===== src/rtl/tff_counter_sequencer.sv =====
// Run-control sequencer with a programmable-modulo synchronous counter (one-shot or auto-reload).
// Optional down-counting via `define TFF_SEQ_DOWN_EN (adds the dir input).
module tff_counter_sequencer #(
    parameter int unsigned WIDTH         = 3,
    parameter int unsigned DEFAULT_LIMIT = 7
) (
    input  logic             clk,
    input  logic             reset,
    input  logic             start,
    input  logic             stop,
    input  logic             pause,
    input  logic             mode,
`ifdef TFF_SEQ_DOWN_EN
    input  logic             dir,
`endif
    input  logic [WIDTH-1:0] limit,
    output logic [WIDTH-1:0] count,
    output logic             busy,
    output logic             done,
    output logic             wrap,
    output logic [1:0]       state
);

    typedef enum logic [1:0] {
        S_IDLE  = 2'd0,
        S_RUN   = 2'd1,
        S_PAUSE = 2'd2,
        S_DONE  = 2'd3
    } state_e;

    state_e           state_q, state_d;
    logic [WIDTH-1:0] count_q, count_d;
    logic [WIDTH-1:0] limit_q, limit_d;
    logic             mode_q, mode_d;
    logic             dir_q, dir_d;
    logic             busy_q, busy_d;
    logic             done_q, done_d;
    logic             wrap_q, wrap_d;
    logic             dir_in;
    logic             term_c;
    logic [WIDTH-1:0] reload_c;
    logic [WIDTH-1:0] step_c;

`ifdef TFF_SEQ_DOWN_EN
    assign dir_in = dir;
`else
    assign dir_in = 1'b0;
`endif

    // Terminal value, reload value and next count depend on the latched direction.
    assign term_c   = dir_q ? (count_q == '0) : (count_q == limit_q);
    assign reload_c = dir_q ? limit_q : '0;
    assign step_c   = dir_q ? WIDTH'(count_q - 1'b1) : WIDTH'(count_q + 1'b1);

    always_comb begin
        state_d = state_q;
        count_d = count_q;
        limit_d = limit_q;
        mode_d  = mode_q;
        dir_d   = dir_q;
        wrap_d  = 1'b0;
        case (state_q)
            S_IDLE: begin
                if (start && !stop) begin
                    state_d = S_RUN;
                    limit_d = limit;
                    mode_d  = mode;
                    dir_d   = dir_in;
                    count_d = dir_in ? limit : '0;
                end
            end
            S_RUN: begin
                // Pause takes precedence over a terminal match; the match is re-evaluated on resume.
                if (stop) begin
                    state_d = S_IDLE;
                    count_d = '0;
                end else if (pause) begin
                    state_d = S_PAUSE;
                end else if (term_c) begin
                    if (mode_q) begin
                        count_d = reload_c;
                        wrap_d  = 1'b1;
                    end else begin
                        state_d = S_DONE;
                    end
                end else begin
                    count_d = step_c;
                end
            end
            S_PAUSE: begin
                if (stop) begin
                    state_d = S_IDLE;
                    count_d = '0;
                end else if (!pause) begin
                    state_d = S_RUN;
                end
            end
            S_DONE: begin
                state_d = S_IDLE;
            end
            default: begin
                state_d = S_IDLE;
            end
        endcase
        busy_d = (state_d == S_RUN) || (state_d == S_PAUSE);
        done_d = (state_d == S_DONE);
    end

    always_ff @(posedge clk) begin
        if (reset) begin
            state_q <= S_IDLE;
            count_q <= '0;
            limit_q <= WIDTH'(DEFAULT_LIMIT);
            mode_q  <= 1'b0;
            dir_q   <= 1'b0;
            busy_q  <= 1'b0;
            done_q  <= 1'b0;
            wrap_q  <= 1'b0;
        end else begin
            state_q <= state_d;
            count_q <= count_d;
            limit_q <= limit_d;
            mode_q  <= mode_d;
            dir_q   <= dir_d;
            busy_q  <= busy_d;
            done_q  <= done_d;
            wrap_q  <= wrap_d;
        end
    end

    assign count = count_q;
    assign busy  = busy_q;
    assign done  = done_q;
    assign wrap  = wrap_q;
    assign state = state_q;

endmodule


===== config.mk =====
export PLATFORM = ihp-sg13g2
export DESIGN_NAME = tff_counter_sequencer
export DESIGN_NICKNAME = d
export VERILOG_FILES = /design/src/rtl/tff_counter_sequencer.sv
export SDC_FILE = /design/constraint.sdc
export NUM_CORES = 1
export LEC_CHECK = 0
export BUFFER_PORTS_ARGS = -buffer_cell sg13g2_buf_2
export CAP_MARGIN = 20
export CORE_AREA = 17 17 80 83
export DETAILED_ROUTE_END_ITERATION = 8
export DIE_AREA = 0 0 97 100
export HOLD_SLACK_MARGIN = 0.06
export RECOVER_POWER = 25
export SETUP_SLACK_MARGIN = 0.2
export SLEW_MARGIN = 20
export SYNTH_ARGS = -nofsm -noshare
export SYNTH_HDL_FRONTEND = slang
export SYNTH_SLANG_ARGS = --single-unit

===== constraint.sdc =====
create_clock -name clk -period 1.2 [get_ports clk]
set_clock_uncertainty 0.2 [all_clocks]
set_input_delay 0.24 -clock clk [delete_from_list [all_inputs] [get_ports clk]]
set_output_delay 0.24 -clock clk [all_outputs]
set_load 0.02 [all_outputs]

## After elaboration in Yosys (flattened, before gate mapping)

Cells that the tools add are included.

- $add $sub $neg: 1
- Equal/unequal tests: 11
- Mux-type cells: 16
- Bitwise logic cells: 2
- Reductions and logical operators: 8

Operators with widths:

| kind | number |
|---|---|
| $mux 3 | 6 |
| $mux 2 | 7 |
| $pmux 3 s3 | 1 |
| $eq 2x2->1 const B | 4 |
| $pmux 2 s4 | 1 |
| $reduce_and 5->1 | 1 |
| $reduce_or 5->1 | 1 |
| $eq 2x1->1 const B | 2 |
| $ne 2x2->1 const B | 2 |
| $ne 4x4->1 const B | 1 |
| $add 3x1->3 const B | 1 |
| $eq 3x3->1 | 1 |
| $ne 3x3->1 const B | 1 |
| $reduce_bool 3->1 | 1 |
| $logic_not 2->1 | 1 |
| $not 1->1 | 2 |
| $reduce_and 2->1 | 1 |
| $logic_and 1x1->1 | 1 |
| $logic_not 1->1 | 1 |
| $logic_or 1x1->1 | 1 |
| $mux 1 | 1 |

- Bits in registers: 12
- Input port bits: 9
- Output and inout bits: 8
- Word-level logic and storage cells: 45

## Depth between registers and ports, before layout

Gate-level depths: netlist of the first run.

- Depth in word-level cells: 7
- Depth in mapped cells: 5

## Least setup slack after synthesis of the first run

OpenSTA, ideal clock, no wires.

- Path type: reg2reg
- From: register count_q[1] (netlist: count[1])
- To: register count_q[2] (netlist: count[2])
- Library setup time: 0.119 ns
- Arrival: 0.845 ns
- Path slack: 0.036 ns
- Stages on the path, launching flop included: 6
- Path buffers: 0
- Cell sequence: dfrbpq_1 -> xnor2_1 -> and3_1 -> a22oi_1 -> o21ai_1 -> nand2b_1

- Longest elaborated chain between the ends: 5
- Elaborated cells between the ends (all ways): 8
- Classes of those cells: 1 x add/sub; 2 x eq/ne; 4 x mux; 1 x reduce/logical

RTL lines:

| element | line | RTL |
|---|---|---|
| from (decl) | 32 | `logic [WIDTH-1:0] count_q, count_d;` |
| from (signal assigned) | 121 | `count_q <= count_d;` |
| $add 3x1->3 / $eq 3x3->1 (equally long branches) | 53, 51 |  |
| $mux 3 | 79 | `end else if (term_c) begin` |
| $mux 3 | 77 | `end else if (pause) begin` |
| $mux 3 | 74 | `if (stop) begin` |
| $pmux 3 s3 | 62 | `case (state_q)` |

Several ways; a longest one is shown, not always the timed one. The select of a mux whose other input is x is not followed.
A chain may end at the register's enable or synchronous reset.

## Worst setup path in the final report of the first run

- From: register count_q[2] (netlist: count[2])
- To: register count_q[1] (netlist: count[1])

- Longest elaborated chain between the ends: 5
- Elaborated cells between the ends (all ways): 7
- Classes of those cells: 2 x eq/ne; 4 x mux; 1 x reduce/logical

RTL lines:

| element | line | RTL |
|---|---|---|
| $eq 3x3->1 (*) | 51 | `assign term_c = dir_q ? (count_q == '0) : (count_q == limit_q);` |
| $mux 3 | 79 |  |
| $mux 3 | 77 |  |
| $mux 3 | 74 |  |
| $pmux 3 s3 | 62 |  |

Mark *: on every way between the ends. The rest lies on a longest branch, timed or not. The select of a mux whose other input is x is not followed.

==> key figures, run 1 <==
Die
  • Die H: 100 microns
  • Initial Utilization: between 30% and 40%
  • Die Span X: 97 microns
  • Core Rows: 16
  • TAP cells: 0
  • Die area: approximately 9700 sq um
  • Core box area: around 3800 sq um
  • Io pins: 17

Logic synthesis
  • Netlist cell types: 22
  • Post-synth top cells: 12 x dfrbpq_1, 8 x nor2_1, 6 x a21oi_1, 6 x nand3_1
  • Top cell type's share of synthesized area: between 50% and 60%
  • Yosys reg bits: 12
  • Yosys warns: 1
  • Mapped Area: about 1200 sq um
  • Syn Inst Count: between 70 and 80
  • Cell with the most instances after synthesis: dfrbpq_1
  • Mean Syn Cell Area: between 15 and 20 sq um
  • Top FF cell, synth: dfrbpq_1
  • Sequential share of the synthesized area: between 50 and 60%
  • Dominant cells by area after synthesis: dfrbpq_1 51%, nor2_1 5.0%, a21oi_1 4.7%
  • Cell taking the most area after synthesis: dfrbpq_1

Route
  • Iteration-0 DRC count of the detailed router: 47
  • Metal3 WL post-DR: between 800 and 900 microns
  • Metal2 WL: about 1.4 mm
  • Wirelength, routed: ~2.3 mm
  • Top Layer Used: Metal4
  • Post-route ant nets: 0
  • Avg WL per Cell: roughly 18 microns
  • Routed vias: approximately 630
  • Vias per cell: between 4 and 5
  • DRC viols: 0
  • Pre-antenna DRT Iters: 4
  • Metal4 Wirelength: about 43 microns

Power
  • Clock power share: between 10% and 20%
  • Comb pwr share: roughly an eighth
  • Net switching power: between 0.1 and 0.15 mW
  • Sw Share: between 15 and 20%
  • Worst VDD drop: 0.003197 V
  • Leakage dissipation: 130.0 nW
  • Total power: 0.7767 mW
  • Pint: 0.6463 mW
  • PD cells: 419.3 nW/um^2
  • Share of power burned in registers: between 60% and 70%

STA
  • Setup slack after layout: 0.07280 ns
  • Maximum clock frequency: roughly 900 MHz
  • Tcrit/Tclk final: between 90% and 100%
  • Worst Tran Pin Value: roughly 0.12 ns
  • Max-fanout violation count: 0
  • Number of hold violations in the final report: 0
  • Fin crit period: about 1.1 ns
  • Worst relative slew slack: 95.09%
  • RSZ-0062 raised after global routing: true
  • Final slew viol count: 0
  • Sum of negative setup slack: 0 ns
  • Final Setup Violations: 0

Worst hold path
  • Hold endpoint: limit_q[1]$_SDFFE_PP1P_
  • Hold Crit Start: limit[1]
  • Hold path depth: 3
  • Hold WC Path Type: input port to flop

Cells and area
  • Storage element area: a little under 600 sq um
  • Final Net Count: 141
  • N_diodes: 0
  • Final Cell Area: ~1900 sq um
  • Final Util: between 40 and 50%
  • Share of cells above drive strength 1: between 30 and 40%
  • Area of the multi-input gates: ~600 sq um
  • P&R area growth vs syn: 59.53%
  • Fillcell total: between 200 and 250

CTS
  • Clock transition at path regs: 0.07 ns
  • Clock root cell: buf_2
  • H-Tree Level Count: 1
  • Worst-Skew Late Latency: roughly 0.17 ns
  • Clock sinks: 12
  • CTS tree: built
  • Cts bufs inserted: 3
  • Clock Tree Buf Depth: 2

Critical path
  • Crit. End Element: flop
  • R2R setup slack: between 0.07 and 0.08 ns
  • Crit-path max FO: 6
  • Critical Path RT: roughly 1.1 ns
  • Kind of critical path: flop to flop
  • CP max stage delay: ~0.22 ns
  • FF-to-FF End: count[1]$_SDFFE_PP0P_
  • CP Launch Type: flop
  • Critical Path AT: 0.98 ns
  • Crit path cell chain: xnor2_1, and3_1, a22oi_1, buf_2, nand3b_1, nand3_1
  • R2R Path Start: count[2]$_SDFFE_PP0P_
  • Slowest library cell on the worst path: dfrbpq_2
  • R2R depth: 6

Run
  • Max_cap viols: 0

GRT
  • First-pass GRT wire length: approximately 3.6 mm
  • Initial antenna violation count: 0
  • Grt ovf: 0
  • Largest net degree at the start of global routing: 8
  • Global-route usage over all layers: about 3.4%
  • Vias in the first global route: 635

Place
  • GPL Wtd Cong: around 0.47
  • IO Port Bufs: 16
  • Placed Area: around 1500 sq um
  • Final HPWL DP: between 1.5 and 2 mm
  • Post-place setup slack: roughly 0.019 ns

Run status
  • Status: finished, final reports clean
## worst max-delay path: cells and delay by family (launching register included)
kind                   cells  cell delay (ns)
AND/OR/NAND/NOR            3             0.31
flip-flops                 1             0.22
XOR/XNOR                   1             0.11
buffers and inverters      1             0.11
AO/OA/AOI/OAI              1             0.07
## kinds of logic after synthesis
family	synth area share, %
XOR/XNOR	5.000
other	0.6251
AND/OR/NAND/NOR	29.69
multiplexers	1.563
flip-flops	50.63
AO/OA/AOI/OAI	10.62
buffers and inverters	1.875
## registers in the layout, indices dropped and copies added, names as in the netlist
signal   cells
limit_q      3
busy         1
state        2
done         1
mode_q       1
wrap         1
count        3
## layout by cell type (no fill, tap or decap), types with 4 or more instances in the layout
master / count
tiehi: 12
nor2_2: 7
dfrbpq_2: 5
inv_1: 4
dfrbpq_1: 7
and2_1: 4
nand3_1: 6
buf_8: 4
buf_1: 18
a21oi_1: 4
buf_2: 20
o21ai_1: 4
## what timing repair did
action | 4_1_cts | 5_1_grt
hold buffers | 1 | 2
hold endpoints to repair | 1 | 2
setup buffers | 9 | 4
resized for setup | 9 | 20
setup endpoints to repair | 10 | 15
pin swaps | 9 | 9
## power by group through the flow
stage | clock network, mW | registers [mW] | logic (mW)
finish | 0.140 | 0.543 | 0.0937
global route | 0.168 | 0.541 | 0.103
CTS | 0.151 | 0.541 | 0.0787
detailed placement | 0 | 0.553 | 0.0662
global placement | 0 | 0.553 | 0.0645
floorplan | 0 | 0.555 | 0.0352
## metrics by stage
stage | std cells | hold WS, ns
final | 131 | 0.07459
after global routing | 131 | 0.06385
after CTS | 125 | 0.07290
after detailed placement | 111 | 0.09894
after global placement | 111 | 0.09862
after floorplan | 84 | 0.07344
## layer usage
metal / global-route usage [%] / vias to the layer above
Metal1: - / 366
Metal2: 9.750 / 259
Metal5: 0 / -
Metal4: 0 / 0
Metal3: 4.747 / 8
## area by class of cell
class	count	share of cell area [%]
Clock buffer	4	1.861
Inverter	4	1.175
Multi-Input combinational cell	56	32.42
Sequential cell	12	32.22
Tie cell	12	4.701
Timing Repair Buffer	43	27.62
## worst max-delay path by stage
| stage | startpoint | endpoint | slack [ns] | cells after the start |
|---|---|---|---|---|
| 2_1_floorplan | count[0]$_SDFFE_PP0P_ | count[2]$_SDFFE_PP0P_ | 0.09 | 5 |
| 3_3_place_gp | start | count[1]$_SDFFE_PP0P_ | 0.02 | 6 |
| 3_5_place_dp | stop | count[1]$_SDFFE_PP0P_ | 0.02 | 6 |
| 4_1_cts | count[0]$_SDFFE_PP0P_ | count[0]$_SDFFE_PP0P_ | 0.09 | 6 |
| 5_1_grt | count[2]$_SDFFE_PP0P_ | count[0]$_SDFFE_PP0P_ | -0.04 | 6 |
| 6_report | count[2]$_SDFFE_PP0P_ | count[1]$_SDFFE_PP0P_ | 0.07 | 6 |
No activity file was read; power rests on OpenSTA's default activity.
==> run 2: changes to the inputs <==
--- a/config.mk
+++ b/config.mk
@@ -6,10 +6,11 @@
 export NUM_CORES = 1
 export LEC_CHECK = 0
 export BUFFER_PORTS_ARGS = -buffer_cell sg13g2_buf_2
-export CAP_MARGIN = 20
+export CAP_MARGIN = 10
 export CORE_AREA = 17 17 80 83
 export DETAILED_ROUTE_END_ITERATION = 8
 export DIE_AREA = 0 0 97 100
+export GPL_TIMING_DRIVEN = 0
 export HOLD_SLACK_MARGIN = 0.06
 export RECOVER_POWER = 25
 export SETUP_SLACK_MARGIN = 0.2
==> key figures, run 2 (synthesis gave the netlist of run 1 again) <==
Die
  • Core box area: 3774 sq um (unchanged)
  • Core Rows: 16 (unchanged)
  • Io pins: 17 (unchanged)
  • Die H: 100 microns (unchanged)
  • TAP cells: 0 (unchanged)
  • Die Span X: 97 microns (unchanged)
  • Initial Utilization: 30.77% (unchanged)
  • Die area: 9700 sq um (unchanged)

GRT
  • Grt ovf: 0 (unchanged)
  • First-pass GRT wire length: 3.456 mm (-4.7%)
  • Global-route usage over all layers: 3.276% (-0.16 points)
  • Initial antenna violation count: 0 (unchanged)
  • Vias in the first global route: 618 (-2.7%)
  • Largest net degree at the start of global routing: 9 (+1)

Critical path
  • Kind of critical path: flop to flop
  • Crit-path max FO: 4 (-2)
  • CP max stage delay: 0.22 ns (about the same)
  • CP Launch Type: flop
  • FF-to-FF End: count[2]$_SDFFE_PP0P_
  • Critical Path AT: 1.04 ns (+0.06 ns)
  • R2R depth: 6 (unchanged)
  • R2R setup slack: 0.01 ns (-0.06 ns)
  • Critical Path RT: 1.06 ns (about the same)
  • Crit path cell chain: xnor2_1, and3_1, a22oi_1, buf_1, o21ai_1, nand2b_1
  • R2R Path Start: count[2]$_SDFFE_PP0P_
  • Crit. End Element: flop
  • Slowest library cell on the worst path: dfrbpq_2

CTS
  • H-Tree Level Count: 1 (unchanged)
  • CTS tree: built
  • Clock root cell: buf_2
  • Worst-Skew Late Latency: 0.17 ns (about the same)
  • Clock Tree Buf Depth: 2 (unchanged)
  • Cts bufs inserted: 3 (unchanged)
  • Clock sinks: 12 (unchanged)
  • Clock transition at path regs: 0.07 ns (about the same)

Place
  • Final HPWL DP: 1.540 mm (-11%)
  • IO Port Bufs: 16 (unchanged)
  • GPL Wtd Cong: 0.4699 (-0.36%)
  • Placed Cells incl. Taps: 101 (-9.0%)

Route
  • DRC viols: 0 (unchanged)
  • Wirelength, routed: 2.425 mm (+3.9%)
  • Post-route ant nets: 0 (unchanged)
  • Routed vias: 641 (+1.3%)
  • Vias per cell: 4.969 (+2.8%)
  • Avg WL per Cell: 18.80 microns (+5.5%)
  • Pre-antenna DRT Iters: 2 (-2)
  • Iteration-0 DRC count of the detailed router: 47 (unchanged)

STA
  • Number of hold violations in the final report: 0 (unchanged)
  • Worst relative slew slack: 93.00% (-2.1 points)
  • Tcrit/Tclk final: 98.83% (+4.9 points)
  • Worst Tran Pin Value: 0.1755 ns (+0.05244 ns)
  • Final slew viol count: 0 (unchanged)
  • Maximum clock frequency: 843.2 MHz (-5.0%)
  • Fin crit period: 1.186 ns (+0.05879 ns)
  • Max-fanout violation count: 0 (unchanged)
  • Final Setup Violations: 0 (unchanged)
  • RSZ-0062 raised after global routing: true

Cells and area
  • N_diodes: 0 (unchanged)
  • Commonest cells after routing, fill and taps aside: 19 x buf_2, 18 x buf_1, 12 x tiehi
  • Share of cells above drive strength 1: 31.78% (-2.6 points)
  • Final Util: 46.59% (-2.5 points)
  • Commonest non-fill, non-tap cell in the layout: buf_2
  • Non-filler cells, final: 129 (-1.5%)
  • Final Net Count: 139 (-1.4%)
  • P&R area growth vs syn: 51.41%

Run
  • Max_cap viols: 0 (unchanged)

Worst hold path
  • Hold path depth: 3 (unchanged)
  • Hold WC Path Type: input port to flop
  • Hold endpoint: limit_q[2]$_SDFFE_PP1P_
  • Hold Crit Start: limit[2]

Power
  • Leakage dissipation: 134.8 nW (+3.7%)
  • PD cells: 444.2 nW/um^2 (+5.9%)
  • Worst VDD drop: 0.005394 V (+69%)

Run status
  • Status: finished, final reports clean
==> run 2: cell count changes in the layout (fill, tap and decap cells not counted) <==
cell,before,now
a21oi_1,4,5
buf_2,20,19
dfrbpq_2,5,6
dfrbpq_1,7,6
nor3_1,2,3
nor3_2,2,1
dlygate4sd3_1,3,4
buf_16,2,0
a21oi_2,2,1
==> run 2: through the flow <==
stage	setup slack, ns	hold WS (ns)	instance area (sq um)	total power, mW	TNS (ns)
global placement	-0.06637	0.09950	1395	0.6113	-0.1882
finish	0.01400	0.06174	1758	0.7810	0
CTS	0.05423	-0.002955	1530	0.7571	0
floorplan	0.09468	0.07344	1250	0.5900	0
detailed placement	-0.07385	0.09952	1403	0.6131	-0.2109
global route	-0.04850	0.06564	1758	0.8099	-0.08805
==> run 2: how the worst max path moves through the flow <==
| stage | start | end | slack (ns) |
|---|---|---|---|
| after global routing | count[2]$_SDFFE_PP0P_ | count[2]$_SDFFE_PP0P_ | -0.05 |
| final | count[2]$_SDFFE_PP0P_ | count[2]$_SDFFE_PP0P_ | 0.01 |
| after detailed placement | start | count[0]$_SDFFE_PP0P_ | -0.07 |
| after global placement | start | count[1]$_SDFFE_PP0P_ | -0.07 |
| after floorplan | count[0]$_SDFFE_PP0P_ | count[2]$_SDFFE_PP0P_ | 0.09 |
| after CTS | state[1]$_SDFF_PP0_ | count[0]$_SDFFE_PP0P_ | 0.05 |
==> run 2: worst max-delay path, delay by kind of cell, from the launching register on <==
kind                      cells  cell delay, ns
and+or+nand+nor               2            0.23
DFF                           1            0.22
AOI/OAI and AO/OA             2            0.20
buffers and inverters         1            0.11
xor gates and xnor gates      1            0.12
==> run 2: area by class of cell <==
| class | instances | area (sq um) |
|---|---|---|
| tie | 12 | 87.09 |
| timing repair buffer | 41 | 428.2 |
| sequential | 12 | 598.8 |
| multi-input combinational | 56 | 587.9 |
| inverter | 4 | 21.77 |
| fill | 237 | 2016 |
| clock buffer | 4 | 34.47 |
==> run 2: where the power goes <==
part,internal [mW],switching [mW]
combinational,0.0490,0.0463
sequential,0.538,0.00472
clock,0.0594,0.0831
==> run 2: per-layer routing <==
metal | up-vias | wire, microns | track usage (%)
Metal1 | 360 | - | -
Metal2 | 274 | 1429 | 8.578
Metal3 | 7 | 945 | 5.051
Metal4 | 0 | 49 | 0
Metal5 | - | 0 | 0
==> run 2: repair_timing <==
item / 4_1_cts / 5_1_grt
setup buffers: 9 / 11
pin swaps: 7 / 11
hold endpoints to repair: 2 / 4
setup endpoints to repair: 7 / 16
hold buffers: 1 / 3
resized for setup: 2 / 19
gates cloned: 0 / 0
==> run 3: changes to the inputs <==
==> constraint.sdc (replaced) <==
create_clock -name clk -period 1.2 [get_ports clk]
set_clock_uncertainty 0.2 [all_clocks]
set_input_delay 0.06 -clock clk [delete_from_list [all_inputs] [get_ports clk]]
set_output_delay 0.06 -clock clk [all_outputs]
set_load 0.02 [all_outputs]
==> key figures, run 3 (synthesis gave the netlist of run 1 again) <==
Die
  • Die H: 100 microns (unchanged)
  • Core box area: 3774 sq um (unchanged)
  • Die Span X: 97 microns (unchanged)
  • Initial Utilization: 30.77% (unchanged)
  • Core Rows: 16 (unchanged)
  • Die area: 9700 sq um (unchanged)
  • TAP cells: 0 (unchanged)
  • Io pins: 17 (unchanged)

STA
  • Setup slack after layout: -0.01752 ns (-0.03152 ns)
  • Number of hold violations in the final report: 3 (+3)
  • Fin crit period: 1.218 ns (+0.03152 ns)
  • Worst Hold Slack: -0.1094 ns (-0.1711 ns)
  • RSZ-0062 raised after global routing: true
  • Worst Tran Pin Value: 0.1741 ns (-0.001349 ns)
  • Final slew viol count: 0 (unchanged)
  • Worst relative slew slack: 93.05% (about the same)
  • Final Setup Violations: 2 (+2)
  • Max-fanout violation count: 0 (unchanged)
  • Maximum clock frequency: 821.3 MHz (-2.6%)
  • Sum of negative setup slack: -0.02326 ns (-0.02326 ns)
  • Tcrit/Tclk final: 101.5% (+2.6 points)

Route
  • Pre-antenna DRT Iters: 4 (+2)
  • DRC viols: 0 (unchanged)
  • Wirelength, routed: 2.550 mm (+5.2%)
  • Post-route ant nets: 0 (unchanged)
  • Metal3 WL post-DR: 933 microns (-1.3%)
  • Routed vias: 682 (+6.4%)
  • Avg WL per Cell: 18.61 microns (-0.99%)
  • Metal4 Wirelength: 48 microns (-2.0%)
  • Metal2 WL: 1.568 mm (+9.7%)
  • Iteration-0 DRC count of the detailed router: 55 (+17%)
  • Vias per cell: 4.978 (+0.18%)

Cells and area
  • P&R area growth vs syn: 55.16%
  • N_diodes: 0 (unchanged)
  • Area of the multi-input gates: 593.3 sq um (+0.93%)
  • Storage element area: 598.8 sq um (unchanged)
  • Commonest cells after routing, fill and taps aside: 24 x buf_1, 20 x buf_2, 12 x tiehi
  • Share of cells above drive strength 1: 28.47% (-3.3 points)
  • Commonest non-fill, non-tap cell in the layout: buf_1
  • Fillcell total: 241 (+1.7%)
  • Final Cell Area: 1802 sq um (+2.5%)
  • Final Net Count: 147 (+5.8%)
  • Non-filler cells, final: 137 (+6.2%)

Critical path
  • Critical Path AT: 1.07 ns (+0.03 ns)
  • Crit-path max FO: 5 (+1)
  • Setup crit start: state[0]$_SDFF_PP0_
  • Crit. End Element: flop
  • Kind of critical path: flop to flop
  • CP Launch Type: flop
  • R2R depth: 6 (unchanged)
  • FF-to-FF End: count[1]$_SDFFE_PP0P_
  • Critical Path RT: 1.05 ns (about the same)
  • R2R Path Start: state[0]$_SDFF_PP0_
  • R2R setup slack: -0.02 ns (-0.03 ns)

Power
  • PD cells: 432.7 nW/um^2 (-2.6%)
  • Leakage dissipation: 129.3 nW (-4.1%)
  • Worst VDD drop: 0.003208 V (-41%)

GRT
  • First-pass GRT wire length: 3.412 mm (-1.3%)
  • Global-route usage over all layers: 3.376% (+0.10 points)
  • Vias in the first global route: 562 (-9.1%)
  • Grt ovf: 0 (unchanged)
  • Largest net degree at the start of global routing: 8 (-1)
  • Initial antenna violation count: 0 (unchanged)

Place
  • Placed Area: 1403 sq um (unchanged)
  • Placed Cells incl. Taps: 101 (unchanged)
  • GPL Wtd Cong: 0.4701 (about the same)
  • Final HPWL DP: 1.544 mm (+0.29%)
  • IO Port Bufs: 16 (unchanged)

Run status
  • Status: finished with violations
  • Failing checks: hold timing, setup timing

CTS
  • Cts bufs inserted: 3 (unchanged)
  • Clock root cell: buf_2
  • CTS tree: built
  • Clock sinks: 12 (unchanged)
  • Clock transition at path regs: 0.06 ns (about the same)
  • Worst-Skew Late Latency: 0.16 ns (about the same)
  • Clock Tree Buf Depth: 2 (unchanged)
  • H-Tree Level Count: 1 (unchanged)

Worst hold path
  • Hold WC Path Type: input port to flop
  • Hold path depth: 2 (-1)
  • Hold Crit Start: stop
  • Hold endpoint: state[0]$_SDFF_PP0_

Run
  • Max_cap viols: 0 (unchanged)
-- run 3: cell count changes in the layout (fill, tap and decap cells not counted), moves of 2 or more --
cell,change
a21oi_1,-2
a21oi_2,+2
buf_1,+6
buf_8,-4
dlygate4sd3_1,+4
nor2_1,+2
nor2_2,-2
-- run 3: per-stage QoR --
stage	util [%]	setup slack, ns	total power, mW
after CTS	43.32	0.01803	0.7636
after detailed placement	37.16	0.02701	0.6132
final	47.74	-0.01752	0.7796
after floorplan	-	0.09468	0.5900
after global routing	47.74	-0.06860	0.8135
after global placement	36.97	0.04587	0.6114
-- run 3: worst max-delay path by stage --
stage                            endpoint  slack, ns  cells after the start
floorplan           count[2]$_SDFFE_PP0P_       0.09                      5
global placement    count[1]$_SDFFE_PP0P_       0.05                      5
detailed placement  count[1]$_SDFFE_PP0P_       0.03                      5
CTS                 count[0]$_SDFFE_PP0P_       0.02                      5
global route        count[2]$_SDFFE_PP0P_      -0.07                      6
finish              count[1]$_SDFFE_PP0P_      -0.02                      6
-- run 3: timing repair --
item / CTS / global route
gates resized for setup: 5 / 11
pin swaps: 6 / 18
hold endpoints to repair: 11 / 6
hold buffers: 7 / 2
setup endpoints to repair: 7 / 9
setup buffers: 8 / 15
-- run 3: critical path, stage by stage (launching register included) --
cell and delay (ns):
dfrbpq_2 0.23, xor2_1 0.16, nand2_1 0.08, a22oi_1 0.15, buf_2 0.14, nand3b_1 0.07, nand3_1 0.06
-- run 3: cell type report --
| class | instances | area share [%] |
|---|---|---|
| flip-flops and latches | 12 | 33.23 |
| inverters | 4 | 1.208 |
| tie cells | 12 | 4.834 |
| clock buffers | 4 | 1.913 |
| repair buffers | 49 | 25.88 |
| multi-input cells | 56 | 32.93 |
-- run 3: layer usage --
metal | up-vias | part of all wire [%] | track usage, %
Metal1 | 376 | - | -
Metal2 | 289 | 61 | 9.270
Metal3 | 17 | 37 | 4.899
Metal4 | 0 | 1.9 | 0
Metal5 | - | 0 | 0
-- run 3: report_power, final --
part / total [mW] / internal [mW] / switching (mW)
logic: 0.101 / 0.0541 / 0.0471
registers: 0.544 / 0.540 / 0.00474
clock network: 0.134 / 0.0592 / 0.0748
total: 0.780 / 0.653 / 0.127
